===== config.mk =====
export PLATFORM = asap7
export DESIGN_NAME = x_ram16_sequencer_flat
export DESIGN_NICKNAME = d
export VERILOG_FILES = /design/src/rtl/x_ram16_seq_pkg.sv /design/src/rtl/x_ram16_sequencer_if.sv /design/src/rtl/x_ram16_seq_shreg.sv /design/src/rtl/x_ram16_sequencer.sv /design/src/flat_wrapper.sv
export SDC_FILE = /design/constraint.sdc
export NUM_CORES = 1
export LEC_CHECK = 0
export CAP_MARGIN = 5
export CELL_PAD_IN_SITES_DETAIL_PLACEMENT = 2
export CELL_PAD_IN_SITES_GLOBAL_PLACEMENT = 2
export CORE_ASPECT_RATIO = 0.75
export CORE_MARGIN = 1.5
export CORE_UTILIZATION = 35
export CORNER = BC
export CTS_BUF_LIST = BUFx8_ASAP7_75t_R
export DETAILED_ROUTE_END_ITERATION = 12
export DONT_BUFFER_PORTS = 1
export PLACE_DENSITY_LB_ADDON = 0.25
export SLEW_MARGIN = 30
export SYNTH_ARGS = -nofsm -noshare
export SYNTH_HDL_FRONTEND = slang
export SYNTH_HIERARCHICAL = 1
export SYNTH_MINIMUM_KEEP_SIZE = 0
export SYNTH_SLANG_ARGS = --single-unit

===== constraint.sdc =====
# times in ps, capacitances in fF
create_clock -name CLK -period 270 [get_ports CLK]
set_input_delay 54 -clock CLK [delete_from_list [all_inputs] [get_ports CLK]]
set_output_delay 54 -clock CLK [all_outputs]
set_load 2 [all_outputs]

===== src/rtl/x_ram16_seq_pkg.sv =====
// Shared types and constants for the bit-serial RAM16 sequencer.
package x_ram16_seq_pkg;

  localparam int unsigned ADDR_W_DEF = 4;
  localparam int unsigned DEPTH      = 2**ADDR_W_DEF;
  localparam int unsigned CNT_W      = ADDR_W_DEF + 1;

  localparam logic CMD_LOAD = 1'b1;
  localparam logic CMD_READ = 1'b0;

  typedef enum logic [2:0] {
    IDLE,
    WRITE,
    READ,
    DRAIN,
    RESP
  } state_e;

endpackage


===== src/rtl/x_ram16_sequencer_if.sv =====
// Command/response channel plus RAM16 primitive pins; slave = sequencer side.
interface x_ram16_sequencer_if
  import x_ram16_seq_pkg::*;
#(
  parameter int unsigned ADDR_W = ADDR_W_DEF
);
  localparam int unsigned DEPTH_L = 2**ADDR_W;

  logic               CMD_VALID;
  logic               CMD_READY;
  logic               CMD_WR;
  logic [DEPTH_L-1:0] CMD_DATA;
  logic               RSP_VALID;
  logic               RSP_READY;
  logic [DEPTH_L-1:0] RSP_DATA;
  logic               RSP_ERR;
  logic [ADDR_W-1:0]  RAM_ADR;
  logic               RAM_WE;
  logic               RAM_I;
  logic               RAM_O;
  logic               BUSY;

  modport master (
    output CMD_VALID, CMD_WR, CMD_DATA, RSP_READY, RAM_O,
    input  CMD_READY, RSP_VALID, RSP_DATA, RSP_ERR, RAM_ADR, RAM_WE, RAM_I, BUSY
  );

  modport slave (
    input  CMD_VALID, CMD_WR, CMD_DATA, RSP_READY, RAM_O,
    output CMD_READY, RSP_VALID, RSP_DATA, RSP_ERR, RAM_ADR, RAM_WE, RAM_I, BUSY
  );

endinterface


===== src/rtl/x_ram16_seq_shreg.sv =====
// Shift/collect register: parallel load, rotate-right serial out (LSB first),
// and single-bit write at an index for collecting readback bits.
module x_ram16_seq_shreg #(
  parameter int unsigned W     = 16,
  parameter int unsigned IDX_W = 4
) (
  input  logic             clk,
  input  logic             rst_n,
  input  logic             load_en,
  input  logic [W-1:0]     load_data,
  input  logic             rot_en,
  input  logic             set_en,
  input  logic [IDX_W-1:0] set_idx,
  input  logic             set_bit,
  output logic [W-1:0]     q,
  output logic             sout
);

  logic [W-1:0] word_q, word_d;

  // Rotating rather than shifting restores the word after W steps.
  always_comb begin
    word_d = word_q;
    if (load_en) begin
      word_d = load_data;
    end else begin
      if (rot_en) word_d = {word_q[0], word_q[W-1:1]};
      if (set_en) word_d[set_idx] = set_bit;
    end
  end

  always_ff @(posedge clk or negedge rst_n) begin
    if (!rst_n) word_q <= '0;
    else        word_q <= word_d;
  end

  assign q    = word_q;
  assign sout = word_q[0];

endmodule


===== src/rtl/x_ram16_sequencer.sv =====
// Bit-serial load/readback initiator for a 16x1 distributed RAM.
// Optional verify-after-load pass: define X_RAM16_SEQ_VERIFY_EN.
module x_ram16_sequencer
  import x_ram16_seq_pkg::*;
#(
  parameter int unsigned ADDR_W = ADDR_W_DEF,
  parameter int unsigned RD_LAT = 0
) (
  input logic                 CLK,
  input logic                 RST_N,
  x_ram16_sequencer_if.slave  bus
);

  localparam int unsigned W    = 2**ADDR_W;
  localparam int unsigned CW   = ADDR_W + 1;
  localparam int unsigned PV_W = RD_LAT + 1;
  localparam int unsigned PI_W = PV_W * ADDR_W;
  localparam logic [CW-1:0] CNT_LAST   = CW'(W - 1);
  localparam logic [CW-1:0] DRAIN_LAST = CW'((RD_LAT > 0) ? (RD_LAT - 1) : 0);

  state_e            state_q, state_d;
  logic [CW-1:0]     cnt_q, cnt_d;
  logic              cmd_ready_q, cmd_ready_d;
  logic              busy_q, busy_d;
  logic              rsp_valid_q, rsp_valid_d;
  logic              ram_we_q, ram_we_d;
  logic [ADDR_W-1:0] ram_adr_q, ram_adr_d;
  logic [PV_W-1:0]   pv_q, pv_d;
  logic [PI_W-1:0]   pi_q, pi_d;

  logic              accept;
  logic              rot_en;
  logic              samp_en;
  logic [ADDR_W-1:0] samp_idx;
  logic [W-1:0]      sh_word;
  logic              sh_sout;

  assign accept   = cmd_ready_q & bus.CMD_VALID;
  assign rot_en   = (state_q == WRITE);
  assign samp_en  = pv_q[PV_W-1];
  assign samp_idx = pi_q[PI_W-1 -: ADDR_W];

  always_ff @(posedge CLK or negedge RST_N) begin
    if (!RST_N) begin
      state_q     <= IDLE;
      cnt_q       <= '0;
      cmd_ready_q <= 1'b1;
      busy_q      <= 1'b0;
      rsp_valid_q <= 1'b0;
      ram_we_q    <= 1'b0;
      ram_adr_q   <= '0;
      pv_q        <= '0;
      pi_q        <= '0;
    end else begin
      state_q     <= state_d;
      cnt_q       <= cnt_d;
      cmd_ready_q <= cmd_ready_d;
      busy_q      <= busy_d;
      rsp_valid_q <= rsp_valid_d;
      ram_we_q    <= ram_we_d;
      ram_adr_q   <= ram_adr_d;
      pv_q        <= pv_d;
      pi_q        <= pi_d;
    end
  end

  always_comb begin
    state_d = state_q;
    cnt_d   = cnt_q;
    unique case (state_q)
      IDLE: begin
        if (accept) begin
          state_d = (bus.CMD_WR == CMD_LOAD) ? WRITE : READ;
          cnt_d   = '0;
        end
      end
      WRITE: begin
        if (cnt_q == CNT_LAST) begin
          cnt_d = '0;
`ifdef X_RAM16_SEQ_VERIFY_EN
          state_d = READ;
`else
          state_d = RESP;
`endif
        end else begin
          cnt_d = cnt_q + CW'(1);
        end
      end
      READ: begin
        if (cnt_q == CNT_LAST) begin
          cnt_d   = '0;
          state_d = (RD_LAT == 0) ? RESP : DRAIN;
        end else begin
          cnt_d = cnt_q + CW'(1);
        end
      end
      DRAIN: begin
        if (cnt_q == DRAIN_LAST) state_d = RESP;
        else                     cnt_d   = cnt_q + CW'(1);
      end
      RESP: begin
        if (bus.RSP_READY) state_d = IDLE;
      end
      default: state_d = IDLE;
    endcase
  end

  // Outputs are registered from the next state so they line up with the
  // edge on which the state is entered.
  always_comb begin
    cmd_ready_d = (state_d == IDLE);
    busy_d      = (state_d != IDLE);
    rsp_valid_d = (state_d == RESP);
    ram_we_d    = (state_d == WRITE);
    ram_adr_d   = ((state_d == WRITE) || (state_d == READ)) ? cnt_d[ADDR_W-1:0] : '0;
    pv_d        = PV_W'({pv_q, (state_d == READ)});
    pi_d        = PI_W'({pi_q, cnt_d[ADDR_W-1:0]});
  end

  x_ram16_seq_shreg #(
    .W     (W),
    .IDX_W (ADDR_W)
  ) u_shreg (
    .clk       (CLK),
    .rst_n     (RST_N),
    .load_en   (accept),
    .load_data (bus.CMD_DATA),
    .rot_en    (rot_en),
    .set_en    (samp_en),
    .set_idx   (samp_idx),
    .set_bit   (bus.RAM_O),
    .q         (sh_word),
    .sout      (sh_sout)
  );

`ifdef X_RAM16_SEQ_VERIFY_EN
  logic vfy_q, vfy_d;
  logic err_q, err_d;

  // The word is still intact at each bit's sample point, so compare in place.
  always_comb begin
    vfy_d = vfy_q;
    err_d = err_q;
    if (accept) begin
      vfy_d = (bus.CMD_WR == CMD_LOAD);
      err_d = 1'b0;
    end else if (vfy_q && samp_en && (bus.RAM_O != sh_word[samp_idx])) begin
      err_d = 1'b1;
    end
  end

  always_ff @(posedge CLK or negedge RST_N) begin
    if (!RST_N) begin
      vfy_q <= 1'b0;
      err_q <= 1'b0;
    end else begin
      vfy_q <= vfy_d;
      err_q <= err_d;
    end
  end

  assign bus.RSP_ERR = err_q;
`else
  assign bus.RSP_ERR = 1'b0;
`endif

  assign bus.CMD_READY = cmd_ready_q;
  assign bus.BUSY      = busy_q;
  assign bus.RSP_VALID = rsp_valid_q;
  assign bus.RSP_DATA  = sh_word;
  assign bus.RAM_WE    = ram_we_q;
  assign bus.RAM_ADR   = ram_adr_q;
  assign bus.RAM_I     = sh_sout;

endmodule


===== src/flat_wrapper.sv =====
// flat-port wrapper written by rule: the top's interface ports become plain ports
module x_ram16_sequencer_flat import x_ram16_seq_pkg::*;
#(
  parameter int unsigned ADDR_W = ADDR_W_DEF,
  parameter int unsigned RD_LAT = 0
)
  (CLK, RST_N, bus_CMD_VALID, bus_CMD_WR, bus_CMD_DATA, bus_RSP_READY, bus_RAM_O, bus_CMD_READY, bus_RSP_VALID, bus_RSP_DATA, bus_RSP_ERR, bus_RAM_ADR, bus_RAM_WE, bus_RAM_I, bus_BUSY);
  x_ram16_sequencer_if #(.ADDR_W(ADDR_W)) bus_i ();
  input logic CLK;
  input logic RST_N;
  input wire logic [$bits(bus_i.CMD_VALID)-1:0] bus_CMD_VALID;
  input wire logic [$bits(bus_i.CMD_WR)-1:0] bus_CMD_WR;
  input wire logic [$bits(bus_i.CMD_DATA)-1:0] bus_CMD_DATA;
  input wire logic [$bits(bus_i.RSP_READY)-1:0] bus_RSP_READY;
  input wire logic [$bits(bus_i.RAM_O)-1:0] bus_RAM_O;
  output wire logic [$bits(bus_i.CMD_READY)-1:0] bus_CMD_READY;
  output wire logic [$bits(bus_i.RSP_VALID)-1:0] bus_RSP_VALID;
  output wire logic [$bits(bus_i.RSP_DATA)-1:0] bus_RSP_DATA;
  output wire logic [$bits(bus_i.RSP_ERR)-1:0] bus_RSP_ERR;
  output wire logic [$bits(bus_i.RAM_ADR)-1:0] bus_RAM_ADR;
  output wire logic [$bits(bus_i.RAM_WE)-1:0] bus_RAM_WE;
  output wire logic [$bits(bus_i.RAM_I)-1:0] bus_RAM_I;
  output wire logic [$bits(bus_i.BUSY)-1:0] bus_BUSY;
  assign bus_i.CMD_VALID = bus_CMD_VALID;
  assign bus_i.CMD_WR = bus_CMD_WR;
  assign bus_i.CMD_DATA = bus_CMD_DATA;
  assign bus_i.RSP_READY = bus_RSP_READY;
  assign bus_i.RAM_O = bus_RAM_O;
  assign bus_CMD_READY = bus_i.CMD_READY;
  assign bus_RSP_VALID = bus_i.RSP_VALID;
  assign bus_RSP_DATA = bus_i.RSP_DATA;
  assign bus_RSP_ERR = bus_i.RSP_ERR;
  assign bus_RAM_ADR = bus_i.RAM_ADR;
  assign bus_RAM_WE = bus_i.RAM_WE;
  assign bus_RAM_I = bus_i.RAM_I;
  assign bus_BUSY = bus_i.BUSY;
  x_ram16_sequencer #(.ADDR_W(ADDR_W), .RD_LAT(RD_LAT)) u_core (.CLK(CLK), .RST_N(RST_N), .bus(bus_i));
endmodule

# == Yosys cells after proc, flatten, opt, wreduce, memory -nomap -nowiden ==
# Index checks and enable logic that the tools add are counted.
# totals
wordCells,51
register_bits,33
output_inout_bits,26
# classes
reduce_logical,9
order_cmp,2
bitwise,1
mux,18
n_eq_ne,10
addsub,1
# ops
operator,count
16-bit 2-to-1 mux,4
16-bit bitwise mux,1
5-bit 2-to-1 mux,3
5-bit case mux with 3 select lines,1
3-bit 2-to-1 mux,4
3-bit case mux with 4 select lines,1
"3-bit by 2-bit == test with 1-bit output, second input constant",3
"3-bit by 1-bit == test with 1-bit output, second input constant",2
"3-bit == test, second input constant",2
3-bit logical NOT,2
3-bit nonzero test,2
"5-bit by 1-bit adder with 5-bit output, second input constant",1
"5-bit by 4-bit == test with 1-bit output, second input constant",1
5-bit logical NOT,1
"4-bit by 5-bit less-than comparator with 1-bit output, second input constant",1
1-bit demux with 4-bit select,1
"4-bit by 1-bit greater-or-equal comparator with 1-bit output, second input constant",1
4-bit 2-to-1 mux,1
3-bit AND reduction,1
2-bit 2-to-1 mux,1
"2-bit by 1-bit != test with 1-bit output, second input constant",1
"2-bit != test, second input constant",1
2-bit OR reduction,1
1-bit bitwise AND,1
other kinds (3),3

# == Depth between registers and ports, before layout ==
# Gate-level depths: netlist of the first run.
# depth
ltp_word,7
ltp_mapped,9
ltp_nobuf,6

# == Hierarchy ==
# Netlist of the first run, hierarchy kept.
# modules_own_cells
mod,instances,cells_each,area_each_um2,seq_area_each_um2
x_ram16_seq_shreg,1,135,17.642,6.065
x_ram16_sequencer,1,110,15.076,6.065

# == Worst setup path before layout of the first run ==
# OpenSTA, ideal clock, no wires.
# synth_path
path_type,register -> register
from,register u_core.state_q[0]
to,register u_core.u_shreg.word_q[15] (netlist: u_core/u_shreg/q[15])
arrival_time_ps,194.6
path_stages_with_launch,10
setup_slack_ps,60.6
setup_time_ps,14.8
path_cell_list,DFFASRHQNx1 > BUFx2 > INVx2 > AND3x1 > BUFx2 > INVx2 > BUFx3 > OR4x1 > NAND2x1 > AO221x2
# synth_between
elab_chain_len,6
# synth_rtl
element,line_no,rtl
from (decl),x_ram16_sequencer.sv:21,"state_e state_q, state_d;"
from (signal assigned),x_ram16_sequencer.sv:55,state_q <= state_d;
3-bit by 1-bit == test with 1-bit output *,x_ram16_sequencer.sv:39,assign rot_en = (state_q == WRITE);
named net u_core.rot_en,x_ram16_sequencer.sv:32,logic rot_en;
16-bit 2-to-1 mux *,x_ram16_seq_shreg.sv:27,"if (rot_en) word_d = {word_q[0], word_q[W-1:1]};"
16-bit 2-to-1 mux *,x_ram16_seq_shreg.sv:24,if (load_en) begin
16-bit bitwise mux,x_ram16_seq_shreg.sv:28,if (set_en) word_d[set_idx] = set_bit;
16-bit 2-to-1 mux *,x_ram16_seq_shreg.sv:28,
16-bit 2-to-1 mux *,x_ram16_seq_shreg.sv:24,
to (signal assigned),x_ram16_seq_shreg.sv:34,else word_q <= word_d;
to (decl),x_ram16_seq_shreg.sv:19,"logic [W-1:0] word_q, word_d;"
# The timed path passes the listed nets; every way through them passes the cells marked *. The select of a mux whose other input is x is not followed.
# A chain may end at the register's enable or synchronous reset.

# == Worst setup path in the final report of the first run ==
# layout_path
from,register u_core.cmd_ready_q (netlist: u_core/bus.CMD_READY)
to,register u_core.u_shreg.word_q[3] (netlist: u_core/u_shreg/q[3])
# layout_between
elab_chain_len,2
# layout_rtl
element,line_no,rtl
from (decl),x_ram16_sequencer.sv:23,"logic cmd_ready_q, cmd_ready_d;"
from (signal assigned),x_ram16_sequencer.sv:57,cmd_ready_q <= cmd_ready_d;
1-bit bitwise AND,x_ram16_sequencer.sv:38,assign accept = cmd_ready_q & bus.CMD_VALID;
named net u_core.accept,x_ram16_sequencer.sv:31,logic accept;
16-bit 2-to-1 mux,x_ram16_seq_shreg.sv:24,
# The timed path passes the listed nets, and every way through them passes these cells.

==> results.py, run 1 <==
metrics = {
    "clocking": {
        "ctsResizeCount": 0,
        "cts_tree": "done",
        "cts.reportedPaths.clkPinSlew_ps": 11,
        "cts_root_buffer": "BUFx8",
        "cts_buffers": 5,
        "htree_levels": 2,
        "clock-sinks": 32,
        "clock_path_buffers": 2,
        "clkLatencyLatePin_ps": 36,
    },
    "place": {
        "dpl-instance-area_um2": 34.1,
        "detailedPlacementHpwl_um": 581,
        "gp_congestion": 0.498,
        "post-place-ws_ps": 60.8,
        "portBuffers": 0,
    },
    "timing": {
        "hold_ws_ps": 1.61,
        "setup_tns_ps": 0,
        "maxSlewHeadroom_pct": 77.0,
        "fin_ws_ps": 54.5,
        "fmax_ghz": 4.64,
        "period_minus_slack_ps": 216,
        "finalSetupViolations": 0,
        "hold_viol": 0,
        "finClkSkew_ps": 2.11,
        "maxSlewViolCount": 0,
        "tightestPinTransition_ps": 73.7,
        "rsz0062_at_grt": "false",
        "post-route-period-util_pct": 79.8,
    },
    "layout": {
        "postLayoutCellArea_um2": 35.4,
        "nets": 289,
        "drive_gt1_share_pct": 17.5,
        "antenna_cells": 0,
        "nFillCells": 574,
        "syn_to_final_growth_pct": 8.33,
    },
    "worst_setup_path": {
        "crit_fanout": 26,
        "crit_slowest_cell": "DFFASRHQNx1",
        "cp.depth": 6,
        "critical_path_class": "reg2reg",
        "rrSetupSlack_ps": 54,
        "cp.arrival_ps": 238,
        "worstSetupStartpointType": "flop",
        "cp.buffers_inverters": 2,
        "r2r_cells": 6,
        "timing.rr.start": "u_core/bus.CMD_READY",
        "cp-end-kind": "flop",
        "r2r_end": "u_core/u_shreg/q[3]",
        "max_stage_delay_ps": 47,
        "crit_family": "simple AND/OR/NAND/NOR gates",
        "crit_required_ps": 292,
        "crit_path_cell_trace": "INVx1 -> AND2x2 -> BUFx6f -> OR3x1 -> AOI21x1 -> AO221x1",
    },
    "floorplanning": {
        "core-area_um2": 90.1,
        "dieHeight_um": 11.4,
        "initial_core_util_pct": 36.3,
        "rows": 30,
        "die_x_um": 14.2,
        "die_area_um2": 161,
        "ioPinCount": 48,
    },
    "global_routing": {
        "grt_pass1_wl_um": 1250,
        "first_global_vias": 2302,
        "grt_max_degree": 27,
        "grt.overflow.total": 0,
        "grt_usage_pct": 6.26,
    },
    "routing": {
        "vias": 2413,
        "via_per_inst": 7.36,
        "drt_first_pass_iters": 4,
        "drc": 0,
        "postRouteAntennaNets": 0,
        "drt_wl_total_um": 811,
        "wl_per_cell_um": 2.47,
        "first_iter_violations": 102,
    },
    "synthesis": {
        "ys_seq_area_share_pct": 37.1,
        "postSynthCellCount": 245,
        "ys_ff_latch": 32,
        "synthesis.area_um2": 32.7,
        "ys.flop_type": "DFFASRHQNx1",
        "syn_avg_cell_area_um2": 0.134,
        "synth-warning-count": 34,
        "synthArstFlopShare_pct": 100,
        "synth_cell_types": 36,
    },
    "flow_run": {
        "drv_cap": 0,
    },
    "worst_hold_path": {
        "hold_path_class": "in2async",
    },
    "power_and_ir_drop": {
        "p_leak_nw": 16.2,
        "p_per_area_nw_per_um2": 33100,
        "ir_drop_mv": 8.61,
    },
    "status": {
        "status": "completed",
    },
}
## Yosys cell counts (4+ instances only)
cell type	n	area share (%)
INVx2	6	1.1
OA21x2	4	1.2
AND2x2	8	2.1
INVx1	36	4.8
BUFx6f	5	2.2
BUFx2	10	2.2
NAND2x1	5	1.3
AND3x1	7	1.9
DFFASRHQNx1	32	37
AOI21x1	15	5.3
NOR2x1	8	2.1
OR2x2	4	1.1
AND4x1	11	3.4
BUFx3	5	1.3
OR3x1	33	8.8
AO221x1	17	7.6
AND5x1	9	3.2
OR4x1	5	1.6
## registers in the layout, indices dropped and copies added (netlist names)
signal                cells
u_core/bus.RAM_ADR        4
u_core/bus.RSP_VALID      1
u_core/pv_q               1
u_core/bus.RAM_WE         1
u_core/cnt_q              5
u_core/bus.CMD_READY      1
u_core/bus.BUSY           1
u_core/state_q            2
u_core/u_shreg/q         16
## layout make-up
cell class / instances / area [um^2] / area share [%]
Timing Repair Buffer: 6 / 0.539 / 1.52
Clock buffer: 6 / 1.05 / 2.96
Clock inverter: 2 / 0.0875 / 0.247
Tie cell: 33 / 1.44 / 4.07
Sequential cell: 32 / 12.1 / 34.2
Inverter: 43 / 2.00 / 5.64
Tap cell: 60 / 1.75 / 4.94
Multi-Input combinational cell: 146 / 16.4 / 46.4
## kinds of logic (layout without fill, tap and decap cells)
| group | Yosys count | count (layout) | synth area share, % |
|---|---|---|---|
| AOI/OAI and AO/OA | 49 | 49 | 20.6 |
| buffers and inverters | 64 | 57 | 12.3 |
| and+or+nand+nor | 95 | 95 | 28.7 |
| DFF | 32 | 32 | 37.1 |
| other | 3 | 33 | 0.401 |
| xor gates and xnor gates | 2 | 2 | 0.980 |
## routing by layer
metal,global-route usage [%],routed length [um],vias to the layer above
M6,0,0,0
M1,-,-,881
M5,1.59,30,0
M4,2.56,68,24
M2,16.8,390,1395
M7,0,0,-
M3,9.93,321,113
## how the worst max path moves through the flow
| stage | from | to | slack, ps |
|---|---|---|---|
| 2_1_floorplan | u_core/state_q[0] | u_core/u_shreg/q[15] | 61 |
| 3_3_place_gp | u_core/bus.CMD_READY | u_core/u_shreg/q[3] | 61 |
| 3_5_place_dp | u_core/cnt_q[0] | u_core/u_shreg/q[15] | 61 |
| 4_1_cts | u_core/cnt_q[0] | u_core/u_shreg/q[15] | 59 |
| 5_1_grt | u_core/bus.CMD_READY | u_core/u_shreg/q[3] | 46 |
| 6_report | u_core/bus.CMD_READY | u_core/u_shreg/q[3] | 54 |
## report_power, final
group          switching, mW  internal (mW)  total [mW]
Sequential            0.0945          0.285       0.380
Combinational          0.355          0.270       0.626
Clock                 0.0660          0.102       0.168
## placed cells by master, fill, tap and decap left out, types with 7 or more instances in the layout
master	instances
OR3x1	33
AND2x2	8
AND5x1	9
DFFASRHQNx1	32
AND4x1	11
INVx1	38
AOI21x1	15
TIEHIx1	32
AND3x1	7
AO221x1	17
NOR2x1	8
## stage by stage
stage / power (mW) / utilization, % / cells
after detailed placement: 1.01 / 37.8 / 317
after global routing: 1.22 / 39.3 / 328
after global placement: 1.00 / 37.8 / 317
final: 1.17 / 39.3 / 328
after floorplan: 0.989 / - / 275
after CTS: 1.18 / 39.3 / 328
## worst register-to-register path, delay by kind of cell (launching register included)
family	cells	stage delay (ps)
and+or+nand+nor	2	69
buffers and inverters	2	60
AOI/OAI and AO/OA	2	25
DFF	1	47
## timing repair
item,4_1_cts,5_1_grt
setup endpoints to repair,0,0
setup buffers,0,0
hold buffers,3,0
hold endpoints to repair,5,0
Note: power is estimated with default switching activity, not from simulation.
==> inputs of run 2 (changes only) <==
--- a/config.mk
+++ b/config.mk
@@ -5,6 +5,7 @@
 export SDC_FILE = /design/constraint.sdc
 export NUM_CORES = 1
 export LEC_CHECK = 0
+export ABC_AREA = 1
 export CAP_MARGIN = 5
 export CELL_PAD_IN_SITES_DETAIL_PLACEMENT = 2
 export CELL_PAD_IN_SITES_GLOBAL_PLACEMENT = 2
==> constraint.sdc (replaced) <==
# times in ps, capacitances in fF
create_clock -name CLK -period 205 [get_ports CLK]
set_input_delay 41 -clock CLK [delete_from_list [all_inputs] [get_ports CLK]]
set_output_delay 41 -clock CLK [all_outputs]
set_load 2 [all_outputs]
==> run 2 against run 1 <==
  * Via count up 9.0%
  * Sequential cell count unchanged
  * Die area grew 18%
  * Clock power rose by 45%
==> results.py, run 2 <==
metrics = {
    "floorplanning": {
        "ioPinCount": 48,
        "rows": 34,
        "initial_core_util_pct": 35.7,
        "die_x_um": 15.4,
        "die_area_um2": 190,
        "core-area_um2": 114,
        "dieHeight_um": 12.3,
    },
    "layout": {
        "syn_to_final_growth_pct": 10.2,
        "nets": 366,
        "nFillCells": 705,
        "seq_area_um2": 12.1,
        "mostFrequentLayoutCell": "OAI21x1",
        "drive_gt1_share_pct": 25.0,
        "antenna_cells": 0,
        "largest_register_ffs": 16,
        "multiInputGateArea_um2": 24.2,
        "layout_common_cells": "OAI21x1 (45), INVx1 (35), NAND2x1 (35)",
    },
    "power_and_ir_drop": {
        "p_per_area_nw_per_um2": 43400,
        "switchingPower_mw": 1.03,
        "p_leak_nw": 23.5,
        "comb_power_share_pct": 66.4,
        "intPower_mw": 0.917,
        "p_clk_share_pct": 12.6,
        "swShare_pct": 52.9,
        "seq_power_share_pct": 21.1,
        "ir_drop_mv": 7.25,
    },
    "routing": {
        "postRouteAntennaNets": 0,
        "m3WireLength_um": 413,
        "m4_length_um": 64,
        "drt_first_pass_iters": 2,
        "drc": 0,
        "drt_wl_total_um": 943,
        "wl_per_cell_um": 2.29,
        "wirelength_m2_um": 429,
        "via_per_inst": 6.39,
        "vias": 2631,
        "first_iter_violations": 33,
    },
    "synthesis": {
        "syn_avg_cell_area_um2": 0.133,
        "synth_most_common_cell": "OAI21x1",
        "synth_cell_types": 30,
        "synthArstFlopShare_pct": 100,
        "yosysTopAreaCell": "DFFASRHQNx1",
        "yosys-top-cells-count": "OAI21x1 (45), INVx1 (35), NAND2x1 (35), DFFASRHQNx1 (32), AOI21x1 (20)",
        "postSynthCellCount": 306,
        "ys_ff_latch": 32,
        "synthesis.area_um2": 40.6,
        "ys.flop_type": "DFFASRHQNx1",
        "yosysTopAreaCellShare_pct": 29.8,
        "synth-warning-count": 34,
        "synthTopCellsByArea": "DFFASRHQNx1 (30%), OAI21x1 (13%), NAND2x1 (7.5%)",
        "ys_seq_area_share_pct": 29.8,
    },
    "worst_setup_path": {
        "crit_required_ps": 227,
        "worstSetupStartpointType": "flop",
        "cp.arrival_ps": 214,
        "critical_path_class": "reg2reg",
        "cp-end-kind": "flop",
        "crit_fanout": 6,
    },
    "timing": {
        "tightestPinTransition_ps": 115,
        "fin_ws_ps": 13.5,
        "hold_ws_ps": 6.90,
        "period_minus_slack_ps": 191,
        "finClkSkew_ps": 1.66,
        "hold_viol": 0,
        "finalSetupViolations": 0,
        "post-route-period-util_pct": 93.4,
        "rsz0062_at_grt": "false",
        "maxSlewHeadroom_pct": 64.2,
        "fmax_ghz": 5.22,
        "maxSlewViolCount": 0,
        "setup_tns_ps": 0,
    },
    "clocking": {
        "htree_levels": 2,
        "cts_setup_buffers": 0,
        "cts_root_buffer": "BUFx8",
        "cts_tree": "done",
        "clock_path_buffers": 2,
        "cts_buffers": 5,
        "ctsResizeCount": 0,
        "postCtsHoldBufs": 1,
        "clock-sinks": 32,
        "clkLatencyLatePin_ps": 36,
        "cts.reportedPaths.clkPinSlew_ps": 12,
    },
    "global_routing": {
        "grt_max_degree": 33,
        "grt.overflow.total": 0,
        "grt_usage_pct": 6.30,
        "first_global_vias": 2722,
        "grt_pass1_wl_um": 1500,
    },
    "place": {
        "gp_congestion": 0.506,
        "detailedPlacementHpwl_um": 737,
        "portBuffers": 0,
        "post-place-ws_ps": 14.4,
    },
    "status": {
        "status": "completed",
    },
    "worst_hold_path": {
        "hold_path_class": "in2reg",
    },
    "flow_run": {
        "drv_cap": 0,
    },
}
[run 2: metrics by stage]
step / cells / total power [mW] / cell area [um^2] / util, %
after floorplan: 336 / 1.61 / 42.0 / -
after global placement: 404 / 1.70 / 43.5 / 38.2
after detailed placement: 404 / 1.72 / 43.5 / 38.2
after CTS: 412 / 1.97 / 44.8 / 39.3
after global routing: 412 / 2.04 / 44.8 / 39.3
final: 412 / 1.95 / 44.8 / 39.3
[run 2: cell type report]
class	instances	area share, %
tap	68	4.43
multi-input combinational	206	54.1
sequential	32	27.1
inverter	54	6.12
clock buffer	7	2.73
tie	33	3.22
timing repair buffer	12	2.31
[run 2: worst paths after layout]
check / to / startpoint / slack, ps / depth (start not counted)
worst min-delay path: u_core/u_shreg/q[5] / bus_CMD_DATA[5] / 7 / 2
worst min register to register: u_core/u_shreg/q[14] / u_core/u_shreg/q[14] / 48 / 2
worst max-delay path: u_core/u_shreg/q[2] / u_core/cnt_q[3] / 14 / 7
min in group asynchronous: u_core/cnt_q[4] / RST_N / 23 / 1
worst max register to register: u_core/u_shreg/q[2] / u_core/cnt_q[3] / 14 / 7
max in group asynchronous: u_core/bus.CMD_READY / RST_N / 130 / 1
[run 2: power groups by stage]
stage,registers (mW),clock network (mW),logic [mW]
after floorplan,0.435,0,1.18
after global placement,0.413,0,1.29
after detailed placement,0.415,0,1.30
after CTS,0.411,0.249,1.31
after global routing,0.415,0.255,1.37
final,0.410,0.244,1.29
[run 2: cells by family (layout without fill, tap and decap cells)]
kind of cell    Yosys count  in the layout  synth area share [%]
simple gates            119            119                  34.7
compound gates           86             86                  24.5
buf+inv                  65             73                  10.2
flops                    32             32                  29.8
other cells               3             33                 0.323
xor+xnor                  1              1                 0.395
[run 2: metal layers]
metal	GRT usage, %	part of all wire (%)
M4	2.70	6.8
M2	14.9	45
M3	11.5	44
M6	0	0
M5	1.61	3.8
M7	0	0
[run 2: critical path: stages (launching register included)]
cell         delay (ps)
DFFASRHQNx1          43
INVx1                31
NOR2x2               26
INVx2                23
NOR2x2               17
NAND2x1              12
AOI21x1              11
OAI21x1              10
==> inputs of run 3 (changes only) <==
--- a/config.mk
+++ b/config.mk
@@ -14,6 +14,7 @@
 export CORE_UTILIZATION = 35
 export CORNER = BC
 export CTS_BUF_LIST = BUFx8_ASAP7_75t_R
+export CTS_CLUSTER_SIZE = 16
 export DETAILED_ROUTE_END_ITERATION = 12
 export DONT_BUFFER_PORTS = 1
 export PLACE_DENSITY_LB_ADDON = 0.25
==> constraint.sdc (replaced) <==
# times in ps, capacitances in fF
create_clock -name CLK -period 190 [get_ports CLK]
set_input_delay 38 -clock CLK [delete_from_list [all_inputs] [get_ports CLK]]
set_output_delay 38 -clock CLK [all_outputs]
set_load 2 [all_outputs]
==> run 3 against run 2 <==
  * Non-clock buffer count rose by 6
  * Sequential share of layout area fell by 0.38 points
  * Clock-buffer cell count fell by 2
  * Critical path depth rose by 1
  * Sequential power rose by 8.0%
  * Fmax rose by 8.0%
  * Cell count rose by 1.7%
  * Critical endpoint is now u_core/u_shreg/q[6]
  * Largest cell class unchanged
==> results.py, run 3 (same netlist as run 2, synthesis figures left out) <==
metrics = {
    "timing": {
        "maxSlewHeadroom_pct": 65.3,
        "post-route-period-util_pct": 93.3,
        "finClkSkew_ps": 1.50,
        "fin_ws_ps": 12.7,
        "period_minus_slack_ps": 177,
        "rsz0062_at_grt": "false",
        "hold_viol": 0,
        "maxSlewViolCount": 0,
        "fmax_ghz": 5.64,
        "finalSetupViolations": 0,
        "tightestPinTransition_ps": 111,
    },
    "floorplanning": {
        "initial_core_util_pct": 35.7,
        "rows": 34,
        "core-area_um2": 114,
        "ioPinCount": 48,
        "die_area_um2": 190,
        "dieHeight_um": 12.3,
        "die_x_um": 15.4,
    },
    "power_and_ir_drop": {
        "p_total_mw": 2.12,
        "p_per_area_nw_per_um2": 46600,
        "ir_drop_mv": 7.38,
        "p_leak_nw": 24.1,
    },
    "layout": {
        "nets": 372,
        "multiInputGateArea_um2": 24.4,
        "final_core_util_pct": 39.9,
        "antenna_cells": 0,
        "nFillCells": 704,
        "mostFrequentLayoutCell": "OAI21x1",
        "seq_area_um2": 12.1,
        "syn_to_final_growth_pct": 11.8,
        "layout_common_cells": "OAI21x1 (45), NAND2x1 (35), INVx1 (32), DFFASRHQNx1 (32), TIEHIx1 (32)",
        "largest_register_ffs": 16,
        "drive_gt1_share_pct": 27.9,
    },
    "place": {
        "gp_congestion": 0.511,
        "post-place-ws_ps": 8.87,
        "detailedPlacementHpwl_um": 746,
        "portBuffers": 0,
    },
    "clocking": {
        "clock_path_buffers": 2,
        "htree_levels": 2,
        "cts_setup_buffers": 0,
        "cts_tree": "done",
        "cts_buffers": 5,
        "cts_root_buffer": "BUFx8",
        "clock-sinks": 32,
        "clkLatencyLatePin_ps": 36,
        "cts.reportedPaths.clkPinSlew_ps": 11,
    },
    "worst_hold_path": {
        "min_path_cells": 2,
        "whs_endpoint": "u_core/u_shreg/q[9]",
        "min_from": "bus_CMD_DATA[9]",
        "hold_path_class": "in2reg",
    },
    "worst_setup_path": {
        "critical_path_class": "reg2reg",
        "cp-end-kind": "flop",
        "worstSetupStartpointType": "flop",
        "crit_required_ps": 213,
        "r2r_end": "u_core/u_shreg/q[6]",
        "cp.arrival_ps": 200,
        "timing.rr.start": "u_core/cnt_q[2]",
        "crit_start": "u_core/cnt_q[2]",
        "r2r_cells": 8,
        "rrSetupSlack_ps": 13,
        "crit_fanout": 6,
    },
    "routing": {
        "wl_per_cell_um": 2.22,
        "via_per_inst": 6.33,
        "first_iter_violations": 50,
        "postRouteAntennaNets": 0,
        "drt_wl_total_um": 931,
        "drc": 0,
        "drt_first_pass_iters": 2,
        "vias": 2651,
    },
    "global_routing": {
        "grt.overflow.total": 0,
        "first_global_vias": 2698,
        "grt_pass1_wl_um": 1470,
        "grt_max_degree": 33,
        "grt_usage_pct": 6.20,
    },
    "status": {
        "status": "completed",
    },
    "flow_run": {
        "drv_cap": 0,
    },
}
==> run 3: cell count changes in the layout (fill, tap and decap cells not counted), sizes merged <==
cell and delta:
BUF +4, INV +3
==> run 3: power breakdown <==
| group | switching, mW | total, mW | internal, mW |
|---|---|---|---|
| clock | 0.101 | 0.226 | 0.125 |
| combinational | 0.962 | 1.45 | 0.485 |
| sequential | 0.0640 | 0.443 | 0.379 |
==> run 3: how the worst max path moves through the flow <==
stage	slack (ps)	end	depth (start not counted)
2_1_floorplan	-11	u_core/u_shreg/q[5]	9
3_3_place_gp	11	u_core/u_shreg/q[11]	7
3_5_place_dp	9	u_core/u_shreg/q[11]	7
4_1_cts	7	u_core/u_shreg/q[11]	7
5_1_grt	4	u_core/u_shreg/q[10]	7
6_report	13	u_core/u_shreg/q[6]	8
==> run 3: metrics by stage <==
step | instances | setup TNS [ps] | hold WS (ps) | area (um^2)
finish | 419 | 0 | 3.56 | 45.4
global route | 419 | 0 | 1.66 | 45.4
CTS | 419 | 0 | 2.42 | 45.4
detailed placement | 410 | 0 | 22.4 | 44.3
global placement | 410 | 0 | 22.4 | 44.3
floorplan | 336 | -44.1 | 12.2 | 42.1
==> run 3: per-layer routing <==
| layer | vias up | GRT usage, % | wire length, um |
|---|---|---|---|
| M2 | 1507 | 14.6 | 424 |
| M3 | 89 | 10.9 | 397 |
| M1 | 1022 | - | - |
| M5 | 0 | 1.96 | 41 |
| M7 | - | 0 | 0 |
| M6 | 0 | 0 | 0 |
| M4 | 33 | 2.88 | 68 |
==> run 3: critical path, stage by stage (launching register included) <==
cell and delay [ps]:
DFFASRHQNx1 46, INVx2 20, INVx2 12, NOR2x2 16, INVx3 18, NOR2x2 15, NAND2x1 12, AOI21x1 10
OAI21x1 11
==> run 3: cell type report <==
type	instances	share of cell area, %
Clock buffer	5	1.92
Clock inverter	3	0.385
Inverter	54	6.16
Multi-Input combinational cell	206	53.6
Sequential cell	32	26.7
Tap cell	68	4.36
Tie cell	33	3.18
Timing Repair Buffer	18	3.69
==> run 3: timing repair <==
item	CTS	global route
gates resized for setup	0	1
endpoints found under the setup margin	0	4
hold buffers	1	0
endpoints found under the hold margin	32	0
